$ cat src/rtl/serial_adder_ctrl.sv
// Bit-serial adder: one bit pair per clock through a pair of chained half adders,
// LSB first, with the sum presented on a valid/ready handshake until accepted.
//
// state | meaning
// IDLE  | waiting for operands, o_ready=1
// RUN   | shifting one bit per clock through the adder, o_busy=1
// DONE  | result held on o_sum/o_cout, o_valid=1 until i_ready

module serial_adder_ctrl #(
    parameter int WIDTH = 8
) (
    input  logic             i_clk,
    input  logic             i_rst_n,
    input  logic             i_valid,
    output logic             o_ready,
    input  logic [WIDTH-1:0] i_a,
    input  logic [WIDTH-1:0] i_b,
    input  logic             i_cin,
    output logic             o_busy,
    output logic             o_valid,
    input  logic             i_ready,
    output logic [WIDTH-1:0] o_sum,
    output logic             o_cout
);

    localparam int CW = $clog2(WIDTH) + 1;
    localparam logic [CW-1:0] LAST_BIT = CW'(WIDTH - 1);

    typedef enum logic [1:0] {
        IDLE = 2'd0,
        RUN  = 2'd1,
        DONE = 2'd2
    } state_t;

    state_t           state;
    state_t           state_nxt;
    logic [WIDTH-1:0] a_sr;
    logic [WIDTH-1:0] b_sr;
    logic             carry;
    logic [CW-1:0]    bit_cnt;

    logic             ha1_s;
    logic             ha1_c;
    logic             ha2_s;
    logic             ha2_c;
    logic             carry_nxt;
    logic [WIDTH:0]   sum_cat;
    logic             last_bit;

    assign ha1_s     = a_sr[0] ^ b_sr[0];
    assign ha1_c     = a_sr[0] & b_sr[0];
    assign ha2_s     = ha1_s ^ carry;
    assign ha2_c     = ha1_s & carry;
    assign carry_nxt = ha1_c | ha2_c;
    // Concatenation keeps the shift legal for WIDTH=1, where o_sum[WIDTH-1:1] is empty.
    assign sum_cat   = {ha2_s, o_sum};
    assign last_bit  = (bit_cnt == LAST_BIT);

    always_ff @(posedge i_clk or negedge i_rst_n) begin
        if (!i_rst_n) begin
            state <= IDLE;
        end else begin
            state <= state_nxt;
        end
    end

    always_comb begin
        state_nxt = state;
        o_ready   = 1'b0;
        o_busy    = 1'b0;
        o_valid   = 1'b0;
        case (state)
            IDLE: begin
                o_ready = 1'b1;
                if (i_valid) begin
                    state_nxt = RUN;
                end
            end
            RUN: begin
                o_busy = 1'b1;
                if (last_bit) begin
                    state_nxt = DONE;
                end
            end
            DONE: begin
                o_valid = 1'b1;
                if (i_ready) begin
                    state_nxt = IDLE;
                end
            end
            default: begin
                state_nxt = IDLE;
            end
        endcase
    end

    always_ff @(posedge i_clk or negedge i_rst_n) begin
        if (!i_rst_n) begin
            a_sr    <= '0;
            b_sr    <= '0;
            carry   <= 1'b0;
            bit_cnt <= '0;
            o_sum   <= '0;
            o_cout  <= 1'b0;
        end else begin
            case (state)
                IDLE: begin
                    if (i_valid) begin
                        a_sr    <= i_a;
                        b_sr    <= i_b;
                        carry   <= i_cin;
                        bit_cnt <= '0;
                        o_sum   <= '0;
                    end
                end
                RUN: begin
                    a_sr    <= a_sr >> 1;
                    b_sr    <= b_sr >> 1;
                    carry   <= carry_nxt;
                    o_sum   <= sum_cat[WIDTH:1];
                    bit_cnt <= bit_cnt + CW'(1);
                    if (last_bit) begin
                        o_cout <= carry_nxt;
                    end
                end
                default: begin
                end
            endcase
        end
    end

endmodule

$ cat config.mk
export PLATFORM = asap7
export DESIGN_NAME = serial_adder_ctrl
export DESIGN_NICKNAME = d
export VERILOG_FILES = /design/src/rtl/serial_adder_ctrl.sv
export SDC_FILE = /design/constraint.sdc
export NUM_CORES = 1
export LEC_CHECK = 0
export ABC_AREA = 0
export BUFFER_PORTS_ARGS = -buffer_cell BUFx2_ASAP7_75t_R
export CAP_MARGIN = 20
export CORE_ASPECT_RATIO = 0.8
export CORE_MARGIN = 2.5
export CORE_UTILIZATION = 56
export CORNER = TC
export DETAILED_ROUTE_END_ITERATION = 7
export GPL_TIMING_DRIVEN = 1
export PLACE_DENSITY = 0.88
export SYNTH_ARGS = -nofsm -noshare
export SYNTH_HDL_FRONTEND = slang
export SYNTH_SLANG_ARGS = --single-unit
$ cat constraint.sdc
# times in ps, capacitances in fF
create_clock -name i_clk -period 270 [get_ports i_clk]
set_clock_uncertainty 5 [all_clocks]
set_input_delay 27 -clock i_clk [delete_from_list [all_inputs] [get_ports i_clk]]
set_output_delay 27 -clock i_clk [all_outputs]
set_load 3 [all_outputs]
# Yosys cells after proc, flatten, opt, wreduce, memory -nomap -nowiden
# Index checks and enable logic that the tools add are counted.
[totals]
regBits = 32
input_bits = 21
output_inout_bits = 12
wordCells = 41
[classes]
n_addsub = 1
n_eq_ne = 6
mux = 17
n_bitwise = 5
n_reduce_logical = 5
[op_table]
columns = ["operator", "n"]
rows = [
  ["$pmux W8 S2", 3],
  ["$mux W8", 3],
  ["$pmux W4 S2", 1],
  ["$mux W2", 3],
  ["$ne A2 B2 Y1 const B", 3],
  ["$pmux W2 S3", 1],
  ["$add A4 B1 Y4 const B", 1],
  ["$eq A4 B3 Y1 const B", 1],
  ["$mux W1", 4],
  ["$mux W4", 1],
  ["$reduce_and A2 Y1", 2],
  ["$reduce_and A3 Y1", 1],
  ["$and A1 B1 Y1", 2],
  ["$eq A2 B1 Y1 const B", 1],
  ["$eq A2 B2 Y1 const B", 1],
  ["$logic_not A2 Y1", 1],
  ["$pmux W1 S2", 1],
  ["$reduce_bool A2 Y1", 1],
  ["$xor A1 B1 Y1", 2],
  ["$or A1 B1 Y1", 1],
]

# Logic depth before layout (Yosys ltp)
# Gate-level depths: netlist (run 1).
[logic_depth]
ltp_word = 4
depth_mapped = 6
ltp_nobuf = 5

# Worst setup path before layout (run 1)
# OpenSTA, ideal clock, no wires.
[synth_path]
kind = "reg2reg"
start = "register state[1]"
end = "register a_sr[0]"
arrival_ps = 212.5
t_required_ps = 240.8
setup_slack_ps = 28.3
stages_incl_launch_ff = 6
n_path_buf = 1
cell_sequence = "DFFASRHQNx1 > NAND2x2 > INVx2 > BUFx6f > OA211x2 > AOI21x1"
[synth_via]
elab_chain_len = 3
elab_cells_between_ends = 6
[synth_lines]
columns = ["item", "line", "source"]
rows = [
  ["start: declaration", "35", "state_t state;"],
  ["start signal: assignment", "63", "state <= state_nxt;"],
  ["$eq A2 B1 Y1 or $logic_not A2 Y1 (tied branches)", "106", "case (state)"],
  ["$reduce_bool A2 Y1 (no line) or $ne A2 B2 Y1 (tied branches)", "--", ""],
  ["$reduce_and A2 Y1 (no line)", "--", ""],
  ["end signal: assignment", "109", "a_sr <= i_a;"],
  ["end signal: assignment", "117", "a_sr <= a_sr >> 1;"],
  ["end: declaration", "37", "logic [WIDTH-1:0] a_sr;"],
]
# Several ways; a longest one is shown, not always the timed one.
# A chain may end at the register's enable or synchronous reset.

# Worst setup path after layout (run 1)
[layout_path]
start = "register state[1]"
end = "output port o_busy"
[layout_via]
elab_chain_len = 2
[layout_lines]
columns = ["item", "line", "source"]
rows = [
  ["$eq A2 B1 Y1", "72", "case (state)"],
  ["$mux W1", "72", ""],
  ["end: declaration", "19", "output logic o_busy,"],
]
# No other way between the ends.

==> out/metrics.yaml, run 1 <==
max-slew-margin-rel_pct: 54.79
p_seq_share_pct: 36.0
p_switching_mw: 0.2995
cap_viol_max_count: 0
core-area_sq_um: 39.07
die_x_um: 12.33
r2r_slack_ps: 35
first_global_vias: 1546
cts_root_buffer: "BUFx2"
post-route-util_pct: 75.04
overflow: 0
yosysUniqueCellTypes: 29
rows: 20
setup_viol: 0
wirelength_um: 480
p_clk_share_pct: 10.8
start_kind: "register"
comb_power_share_pct: 53.3
clk_latency_ps: 50
worstPathArrival_ps: 232
drt_iter0_markers: 44
cp-end-kind: "output port"
worstPathRequired_ps: 238
whs_ps: 1.471
fin_cells: 274
maxSlewViolCount: 0
fp.dieH_um: 10.86
finalSetupTns_ps: 0
p_int_mw: 0.4662
dp_cells: 262
start_util_pct: 61.57
cts_buffers: 5
tritoncts: "built"
synth_seq_cells: 32
avgSynthCellArea_sq_um: 0.1467
grt_max_degree: 33
synth_warnings: 1
detail-route-antenna-nets: 0
hpwlAfterDp_um: 363.3
synth-seq-area-share_pct: 50.42
status: "finished clean"
postSynthCellCount: 164
dpl_cell_area_sq_um: 28.27
finalCriticalPeriod_ps: 263.6
peakVddDrop_uv: 8847
p_sw_share_pct: 39.11
cts_num_sinks: 32
cp_max_fo: 17
drc_errors: 0
diodes: 0
clkTransAtPathRegs_ps: 29
via_per_inst: 6.412
die-area_sq_um: 133.9
worstSetupPathType: "reg2out"
p_per_area_nw_per_um2: 26120
final_cell_mix: "BUFx2 (41), INVx1 (32), DFFASRHQNx1 (32), TIEHIx1 (32), OR3x1 (17)"
hold_viol_final: 0
grt_pass1_wl_um: 755
synthesis.area_sq_um: 24.06
htreeDepth: 2
final_common_cell: "BUFx2"
final_layout_size_suffix_gt1_share_pct: 34.19
gp_congestion: 0.5312
syn2layout_area_growth_pct: 21.88
min_period_over_period_pct: 97.65
wl_per_cell_um: 1.752
fmax_ghz: 3.793
portBuffers: 32
vias: 1757
drtPass1Iterations: 4
fillCellCount: 196
nets: 255
hold_path.class: "in2async"
tightest_slew_ps: 144.7
power.leakage_nw: 18.40
track_usage_pct: 4.341
postLayoutCellArea_sq_um: 29.32
io_pins: 33
cts_buffer_depth: 2
worst max-delay path, stage by stage (launching register included):
cell and delay, ps:
DFFASRHQNx1 69, BUFx6f 31, NAND2x2 23, INVx4 22, BUFx2 30
state kept, by name (all words and copies together) (netlist names):
name,cells
bit_cnt,4
o_cout,1
a_sr,8
state,2
o_sum,8
b_sr,8
carry,1
metal layers:
metal  vias up  routed length (um)  track usage, %
M6           0                   0               0
M4          26                  70           2.689
M5           0                  17           1.249
M1         658                   -               -
M7           -                   0               0
M3         143                 228           7.738
M2         930                 164           9.736
synth_stat cells:
cell | number | area, sq um
DFFASRHQNx1 | 32 | 12.13
INVx1 | 32 | 1.400
OR3x1 | 17 | 1.487
AOI21x1 | 15 | 1.750
OA211x2 | 15 | 1.750
AO32x1 | 6 | 0.6998
OA21x2 | 6 | 0.6124
AO21x1 | 5 | 0.4374
BUFx2 | 4 | 0.2916
AND2x2 | 3 | 0.2624
AND3x1 | 3 | 0.2624
NOR2x1 | 3 | 0.2624
OAI21x1 | 3 | 0.3499
BUFx3 | 2 | 0.1750
BUFx6f | 2 | 0.2916
INVx2 | 2 | 0.1166
NAND2x1 | 2 | 0.1750
AND5x1 | 1 | 0.1166
AO22x2 | 1 | 0.1458
AO32x2 | 1 | 0.1312
BUFx12f | 1 | 0.2624
BUFx4f | 1 | 0.1166
FAx1 | 1 | 0.2041
INVx5 | 1 | 0.1021
NAND2x2 | 1 | 0.1458
OAI22x1 | 1 | 0.1458
OR2x2 | 1 | 0.08748
OR4x1 | 1 | 0.1021
TIEHIx1 | 1 | 0.04374
worst paths after layout:
path,cells after the start,endpoint,startpoint
setup / recovery,4,o_busy,state[1]
hold / removal,2,b_sr[4],i_rst_n
setup reg to reg,4,bit_cnt[2],state[0]
hold reg to reg,1,a_sr[2],a_sr[2]
max in group asynchronous,2,o_sum[4],i_rst_n
min in group i_clk,4,b_sr[4],i_b[4]
power groups by stage:
stage                     Sequential (mW)  Combinational [mW]  Clock (mW)
after CTS                           0.274               0.406      0.0834
after detailed placement            0.278               0.404           0
after global placement              0.278               0.398           0
after global routing                0.278               0.428      0.0870
final                               0.275               0.408      0.0825
after floorplan                     0.274               0.357           0
repair_timing:
item                       CTS  global route
hold endpoints to repair    33             0
pin swaps                    0             0
setup endpoints to repair    1             1
hold buffers                 2             0
gates resized for setup      1             2
setup buffers                1             1
final cells by class:
class	instances	area, sq um	share of cell area (%)
clock buffer	8	0.6853	2.337
inverter	35	1.662	5.669
multi-input combinational	86	9.127	31.13
sequential	32	12.13	41.37
tap	40	1.166	3.978
tie	32	1.400	4.774
timing repair buffer	41	3.149	10.74
kinds of logic (layout without fill, tap and decap cells):
logic type                 after synthesis  in the layout  synth area share [%]
DFF                                     32             32                 50.42
other                                    1             32                0.1818
adders and majority gates                1              1                0.8485
AOI/OAI and AO/OA                       53             53                 25.03
and+or+nand+nor                         32             32                 12.06
buffers and inverters                   45             84                 11.45
metrics by stage:
| step | worst slack (ps) | power, mW |
|---|---|---|
| detailed placement | 31.77 | 0.6820 |
| floorplan | 28.33 | 0.6304 |
| finish | 6.358 | 0.7657 |
| CTS | 2.506 | 0.7640 |
| global route | -2.905 | 0.7931 |
| global placement | 36.29 | 0.6755 |
Note: power is estimated with default switching activity, not from simulation.
==> run 2, diff against run 1 <==
--- a/config.mk
+++ b/config.mk
@@ -10,11 +10,11 @@
 export CAP_MARGIN = 20
 export CORE_ASPECT_RATIO = 0.8
 export CORE_MARGIN = 2.5
-export CORE_UTILIZATION = 56
+export CORE_UTILIZATION = 50
 export CORNER = TC
 export DETAILED_ROUTE_END_ITERATION = 7
 export GPL_TIMING_DRIVEN = 1
-export PLACE_DENSITY = 0.88
+export PLACE_DENSITY = 0.84
 export SYNTH_ARGS = -nofsm -noshare
 export SYNTH_HDL_FRONTEND = slang
 export SYNTH_SLANG_ARGS = --single-unit
==> constraint.sdc (replaced) <==
# times in ps, capacitances in fF
create_clock -name i_clk -period 220 [get_ports i_clk]
set_clock_uncertainty 5 [all_clocks]
set_input_delay 22 -clock i_clk [delete_from_list [all_inputs] [get_ports i_clk]]
set_output_delay 22 -clock i_clk [all_outputs]
set_load 3 [all_outputs]
==> out/metrics.yaml, run 2 (synthesis results as in run 1) <==
fmax_ghz: 4.218
top_regs: "a_sr: 8 flops, b_sr: 8 flops, o_sum: 8 flops"
htreeDepth: 2  # unchanged
hold_path.class: "in2reg"
grt_pass1_wl_um: 874  # +16%
worstSetupPathType: "reg2reg"
setup_viol: 21  # +21
timing.rr.end: "b_sr[1]"
die-area_sq_um: 142.9  # +6.7%
maxSlewViolCount: 0  # unchanged
cap_viol_max_count: 0  # unchanged
rr_worst_depth: 6  # +2
hpwlAfterDp_um: 380.2  # +4.7%
track_usage_pct: 4.740  # +0.40 points
nets: 283  # +11%
wirelength_um: 591  # +23%
overflow: 0  # unchanged
hold_viol_final: 0  # unchanged
cts_num_sinks: 32  # unchanged
die_x_um: 12.76  # +3.5%
fp.dieH_um: 11.20  # +3.1%
total_power_mw: 1.076  # +41%
gp_congestion: 0.5280  # -0.60%
fillCellCount: 228  # +16%
via_per_inst: 6.173  # -3.7%
cp-end-kind: "register"
start_kind: "register"
rows: 22  # +10%
vias: 1889  # +7.5%
worstPathRequired_ps: 247  # +9 ps
portBuffers: 32  # unchanged
clkTransAtPathRegs_ps: 29  # about the same
peakVddDrop_uv: 11600  # +31%
pre_cts_ws_ps: -3.171  # -34.94 ps
status: "finished, violations left"
first_global_vias: 1752  # +13%
finalCriticalPeriod_ps: 237.1
drtPass1Iterations: 4  # unchanged
max-slew-margin-rel_pct: 55.84  # +1.0 points
drc_errors: 0  # unchanged
endpoint: "b_sr[1]"
dpl_cell_area_sq_um: 29.45  # +4.2%
postLayoutCellArea_sq_um: 33.27  # +13%
tritoncts: "built"
finalSetupTns_ps: -187.2  # -187.2 ps
clk_latency_ps: 51  # about the same
crit_start: "state[0]"
io_pins: 33  # unchanged
grt_max_degree: 33  # unchanged
rr_startpoint: "state[0]"
cts_root_buffer: "BUFx2"
grt_setup_unrepaired: "true"
p_per_area_nw_per_um2: 32340  # +24%
wl_per_cell_um: 1.931  # +10%
cp_max_fo: 8  # -9
violations: "setup timing"
start_util_pct: 52.82  # -8.8 points
power.leakage_nw: 25.35  # +38%
final_layout_size_suffix_gt1_share_pct: 41.60  # +7.4 points
syn2layout_area_growth_pct: 38.30
tightest_slew_ps: 141.3  # -3.349 ps
diodes: 0  # unchanged
worstPathArrival_ps: 264  # +33 ps
min_period_over_period_pct: 107.8
r2r_slack_ps: -17  # -52 ps
cts_buffers: 5  # unchanged
final_common_cell: "BUFx2"
core-area_sq_um: 45.55  # +17%
drt_iter0_markers: 47  # +6.8%
final_cell_mix: "BUFx2 (44), INVx1 (32), DFFASRHQNx1 (32), TIEHIx1 (32)"
worst_slack_ps: -17.11  # -23.47 ps
cts_buffer_depth: 2  # unchanged
detail-route-antenna-nets: 0  # unchanged
==> run 2: cell types whose count changed in the layout (fill, tap and decap cells not counted), sizes merged <==
cell / previous run / this run
BUF: 49 / 77
==> run 2: routing by layer <==
layer	part of all wire (%)	global-route usage (%)	vias to the layer above	wire length [um]
M1	-	-	714	-
M3	50	8.946	147	293
M6	0	0	0	0
M5	5.6	1.983	0	33
M2	30	9.547	1006	179
M7	0	0	-	0
M4	14	2.792	22	85
==> run 2: how the worst min path moves through the flow <==
stage | slack [ps] | cells after the start | endpoint | startpoint
finish | 0.7 | 4 | b_sr[5] | i_b[5]
global route | 0.2 | 4 | carry | i_cin
CTS | 0.6 | 4 | a_sr[2] | i_a[2]
detailed placement | 46 | 1 | o_sum[1] | i_rst_n
global placement | 45 | 1 | o_sum[1] | i_rst_n
floorplan | -4 | 0 | a_sr[0] | i_rst_n
==> run 2: worst max-delay path, stage by stage (launching register included) <==
cell,delay [ps]
DFFASRHQNx1,69
BUFx3,27
BUFx6f,20
BUFx12f,19
OR3x1,27
OA211x2,39
AOI21x1,13
==> run 2: area by class of cell <==
class / instances / area [sq um] / area share (%)
tie cells: 32 / 1.400 / 4.207
flip-flops and latches: 32 / 12.13 / 36.46
clock buffers: 8 / 0.6853 / 2.060
inverters: 35 / 1.691 / 5.083
multi-input cells: 86 / 9.419 / 28.31
well taps: 44 / 1.283 / 3.856
repair buffers: 69 / 6.663 / 20.03
==> run 2: power by group <==
part / total [mW] / switching, mW / internal [mW]
clock network: 0.103 / 0.0558 / 0.0470
logic: 0.640 / 0.298 / 0.341
registers: 0.333 / 0.0523 / 0.281
==> run 2: repair_timing <==
action,4_1_cts,5_1_grt
resized for setup,15,8
pin swaps,8,6
endpoints found under the setup margin,5,29
setup buffers,9,3
gates cloned,1,1
hold buffers,2,6
endpoints found under the hold margin,33,6
==> run 2: stage by stage <==
step	instances	utilization [%]	hold slack (ps)
final	306	73.05	0.6721
after floorplan	195	-	-4.163
after global routing	306	73.05	0.2127
after detailed placement	276	64.66	46.24
after global placement	276	64.66	45.45
after CTS	296	69.94	0.5644
==> run 3, diff against run 2 <==
--- a/config.mk
+++ b/config.mk
@@ -8,13 +8,16 @@
 export ABC_AREA = 0
 export BUFFER_PORTS_ARGS = -buffer_cell BUFx2_ASAP7_75t_R
 export CAP_MARGIN = 20
+export CELL_PAD_IN_SITES_DETAIL_PLACEMENT = 1
+export CELL_PAD_IN_SITES_GLOBAL_PLACEMENT = 1
 export CORE_ASPECT_RATIO = 0.8
 export CORE_MARGIN = 2.5
-export CORE_UTILIZATION = 50
+export CORE_UTILIZATION = 40
 export CORNER = TC
 export DETAILED_ROUTE_END_ITERATION = 7
 export GPL_TIMING_DRIVEN = 1
-export PLACE_DENSITY = 0.84
+export MAX_ROUTING_LAYER = M5
+export PLACE_DENSITY = 0.83
 export SYNTH_ARGS = -nofsm -noshare
 export SYNTH_HDL_FRONTEND = slang
 export SYNTH_SLANG_ARGS = --single-unit
==> out/metrics.yaml, run 3 (synthesis results as in run 1) <==
status: "finished, violations left"
violations: "hold timing, setup timing"
min_period_over_period_pct: 108.7  # +0.93 points
wirelength_um: 661  # +12%
worstPathRequired_ps: 248  # about the same
track_usage_pct: 6.275  # +1.5 points
cts_root_buffer: "BUFx2"
power.leakage_nw: 25.20  # -0.59%
overflow: 0  # unchanged
cp_max_fo: 8  # unchanged
diodes: 0  # unchanged
drc_errors: 0  # unchanged
p_int_mw: 0.6640  # -0.80%
hpwlAfterDp_um: 397.1  # +4.4%
fillCellCount: 423  # +86%
grt_pass1_wl_um: 974  # +11%
portBuffers: 32  # unchanged
start_util_pct: 43.24  # -9.6 points
grt_setup_unrepaired: "true"
peakVddDrop_uv: 6565  # -43%
tightest_slew_ps: 141.9  # +0.5344 ps
die-area_sq_um: 163.2  # +14%
final_layout_size_suffix_gt1_share_pct: 41.67  # +0.064 points
whs_ps: -0.9603  # -1.632 ps
final_cell_mix: "BUFx2 (47), INVx1 (32), DFFASRHQNx1 (32), TIEHIx1 (32)"
fmax_ghz: 4.182  # -0.85%
cts_buffer_depth: 2  # unchanged
cts_num_sinks: 32  # unchanged
finalCriticalPeriod_ps: 239.1  # +2.041 ps
clkTransAtPathRegs_ps: 32  # +2 ps
worstPathArrival_ps: 267  # +2 ps
worst_slack_ps: -19.15  # -2.041 ps
final_common_cell: "BUFx2"
rows: 24  # +9.1%
setup_viol: 32  # +52%
hold_path.class: "in2async"
p_sw_share_pct: 38.27  # +0.49 points
p_per_area_nw_per_um2: 32360  # about the same
r2r_slack_ps: -19  # -2 ps
cp-end-kind: "register"
htreeDepth: 2  # unchanged
wl_per_cell_um: 2.119  # +9.7%
p_seq_share_pct: 31.0  # about the same
tritoncts: "built"
pre_cts_ws_ps: -4.513  # -1.343 ps
dp_cells: 279  # +1.1%
p_switching_mw: 0.4117  # +1.3%
endpoint: "b_sr[0]"
cap_viol_max_count: 0  # unchanged
grt_max_degree: 33  # unchanged
via_per_inst: 6.417  # +3.9%
io_pins: 33  # unchanged
rr_worst_depth: 5  # -1
detail-route-antenna-nets: 0  # unchanged
comb_power_share_pct: 59.2  # -0.3 points
maxSlewViolCount: 0  # unchanged
nets: 285  # +0.71%
crit_start: "state[0]"
hold_viol_final: 1  # +1
timing.rr.end: "b_sr[0]"
fp.dieH_um: 11.94  # +6.5%
core-area_sq_um: 55.64  # +22%
clk_latency_ps: 51  # about the same
vias: 2002  # +6.0%
fin_cells: 312  # +2.0%
first_global_vias: 1824  # +4.1%
p_clk_share_pct: 9.9  # +0.3 points
syn2layout_area_growth_pct: 38.18  # about the same
drtPass1Iterations: 3  # -1
drt_iter0_markers: 57  # +21%
rr_startpoint: "state[0]"
max-slew-margin-rel_pct: 55.67  # -0.17 points
cts_buffers: 5  # unchanged
top_regs: "a_sr: 8 flops, b_sr: 8 flops, o_sum: 8 flops"
worstSetupPathType: "reg2reg"
gp_congestion: 0.5806  # +10%
die_x_um: 13.67  # +7.2%
start_kind: "register"
## run 3: changes by cell type in the layout (fill, tap and decap cells not counted), sizes merged
cell	before	now
OA21	6	7
BUF	77	78
## run 3: cell type report
type | instances | area [sq um] | area share [%]
sequential | 32 | 12.13 | 36.49
multi-input combinational | 87 | 9.404 | 28.29
timing repair buffer | 70 | 6.532 | 19.65
inverter | 35 | 1.691 | 5.088
tap | 48 | 1.400 | 4.211
tie | 32 | 1.400 | 4.211
clock buffer | 8 | 0.6853 | 2.061
## run 3: what timing repair did
action / in CTS / in global routing
endpoints found under the setup margin: 18 / 32
gates cloned: 2 / 0
pin swaps: 3 / 11
hold buffers: 5 / 5
endpoints found under the hold margin: 36 / 5
resized for setup: 17 / 4
setup buffers: 12 / 1
## run 3: layer usage
layer  track usage [%]  routed length, um  vias to the layer above
M1                   -                  -                      720
M2               9.681                224                     1115
M3               9.536                323                      138
M4               2.517                 79                       29
M5               1.804                 33                        0
M6                   -                  0                        0
M7                   -                  0                        -
## run 3: power by group through the flow
| stage | Clock [mW] | Sequential, mW | Combinational, mW |
|---|---|---|---|
| floorplan | 0 | 0.336 | 0.438 |
| global placement | 0 | 0.335 | 0.537 |
| detailed placement | 0 | 0.336 | 0.546 |
| CTS | 0.105 | 0.332 | 0.616 |
| global route | 0.109 | 0.338 | 0.663 |
| finish | 0.106 | 0.333 | 0.637 |
## run 3: per-stage QoR
step                      instance area (sq um)  hold WS (ps)  power, mW  TNS [ps]  utilization [%]
after floorplan                           25.43        -4.163     0.7745    -175.2                -
after global placement                    29.42         47.11     0.8711    -1.686            52.88
after detailed placement                  29.42         47.45     0.8817    -26.51            52.88
after CTS                                 32.47        0.3150      1.052    -111.4            58.36
after global routing                      33.24        0.2170      1.110    -465.7            59.75
final                                     33.24       -0.9603      1.076    -380.5            59.75
## run 3: worst min-delay path by stage
stage,startpoint,endpoint,slack (ps),depth (start not counted)
finish,i_rst_n,o_sum[0],-1,2
global route,i_b[6],b_sr[6],0.2,4
CTS,i_cin,carry,0.3,4
detailed placement,i_rst_n,o_sum[0],47,1
global placement,i_rst_n,o_sum[1],47,1
floorplan,i_rst_n,a_sr[0],-4,0
## run 3: critical path: stages (launching register included)
cell and delay, ps:
DFFASRHQNx1 79, INVx2 20, BUFx6f 24, OA21x2 33, OA211x2 43, AOI21x1 15
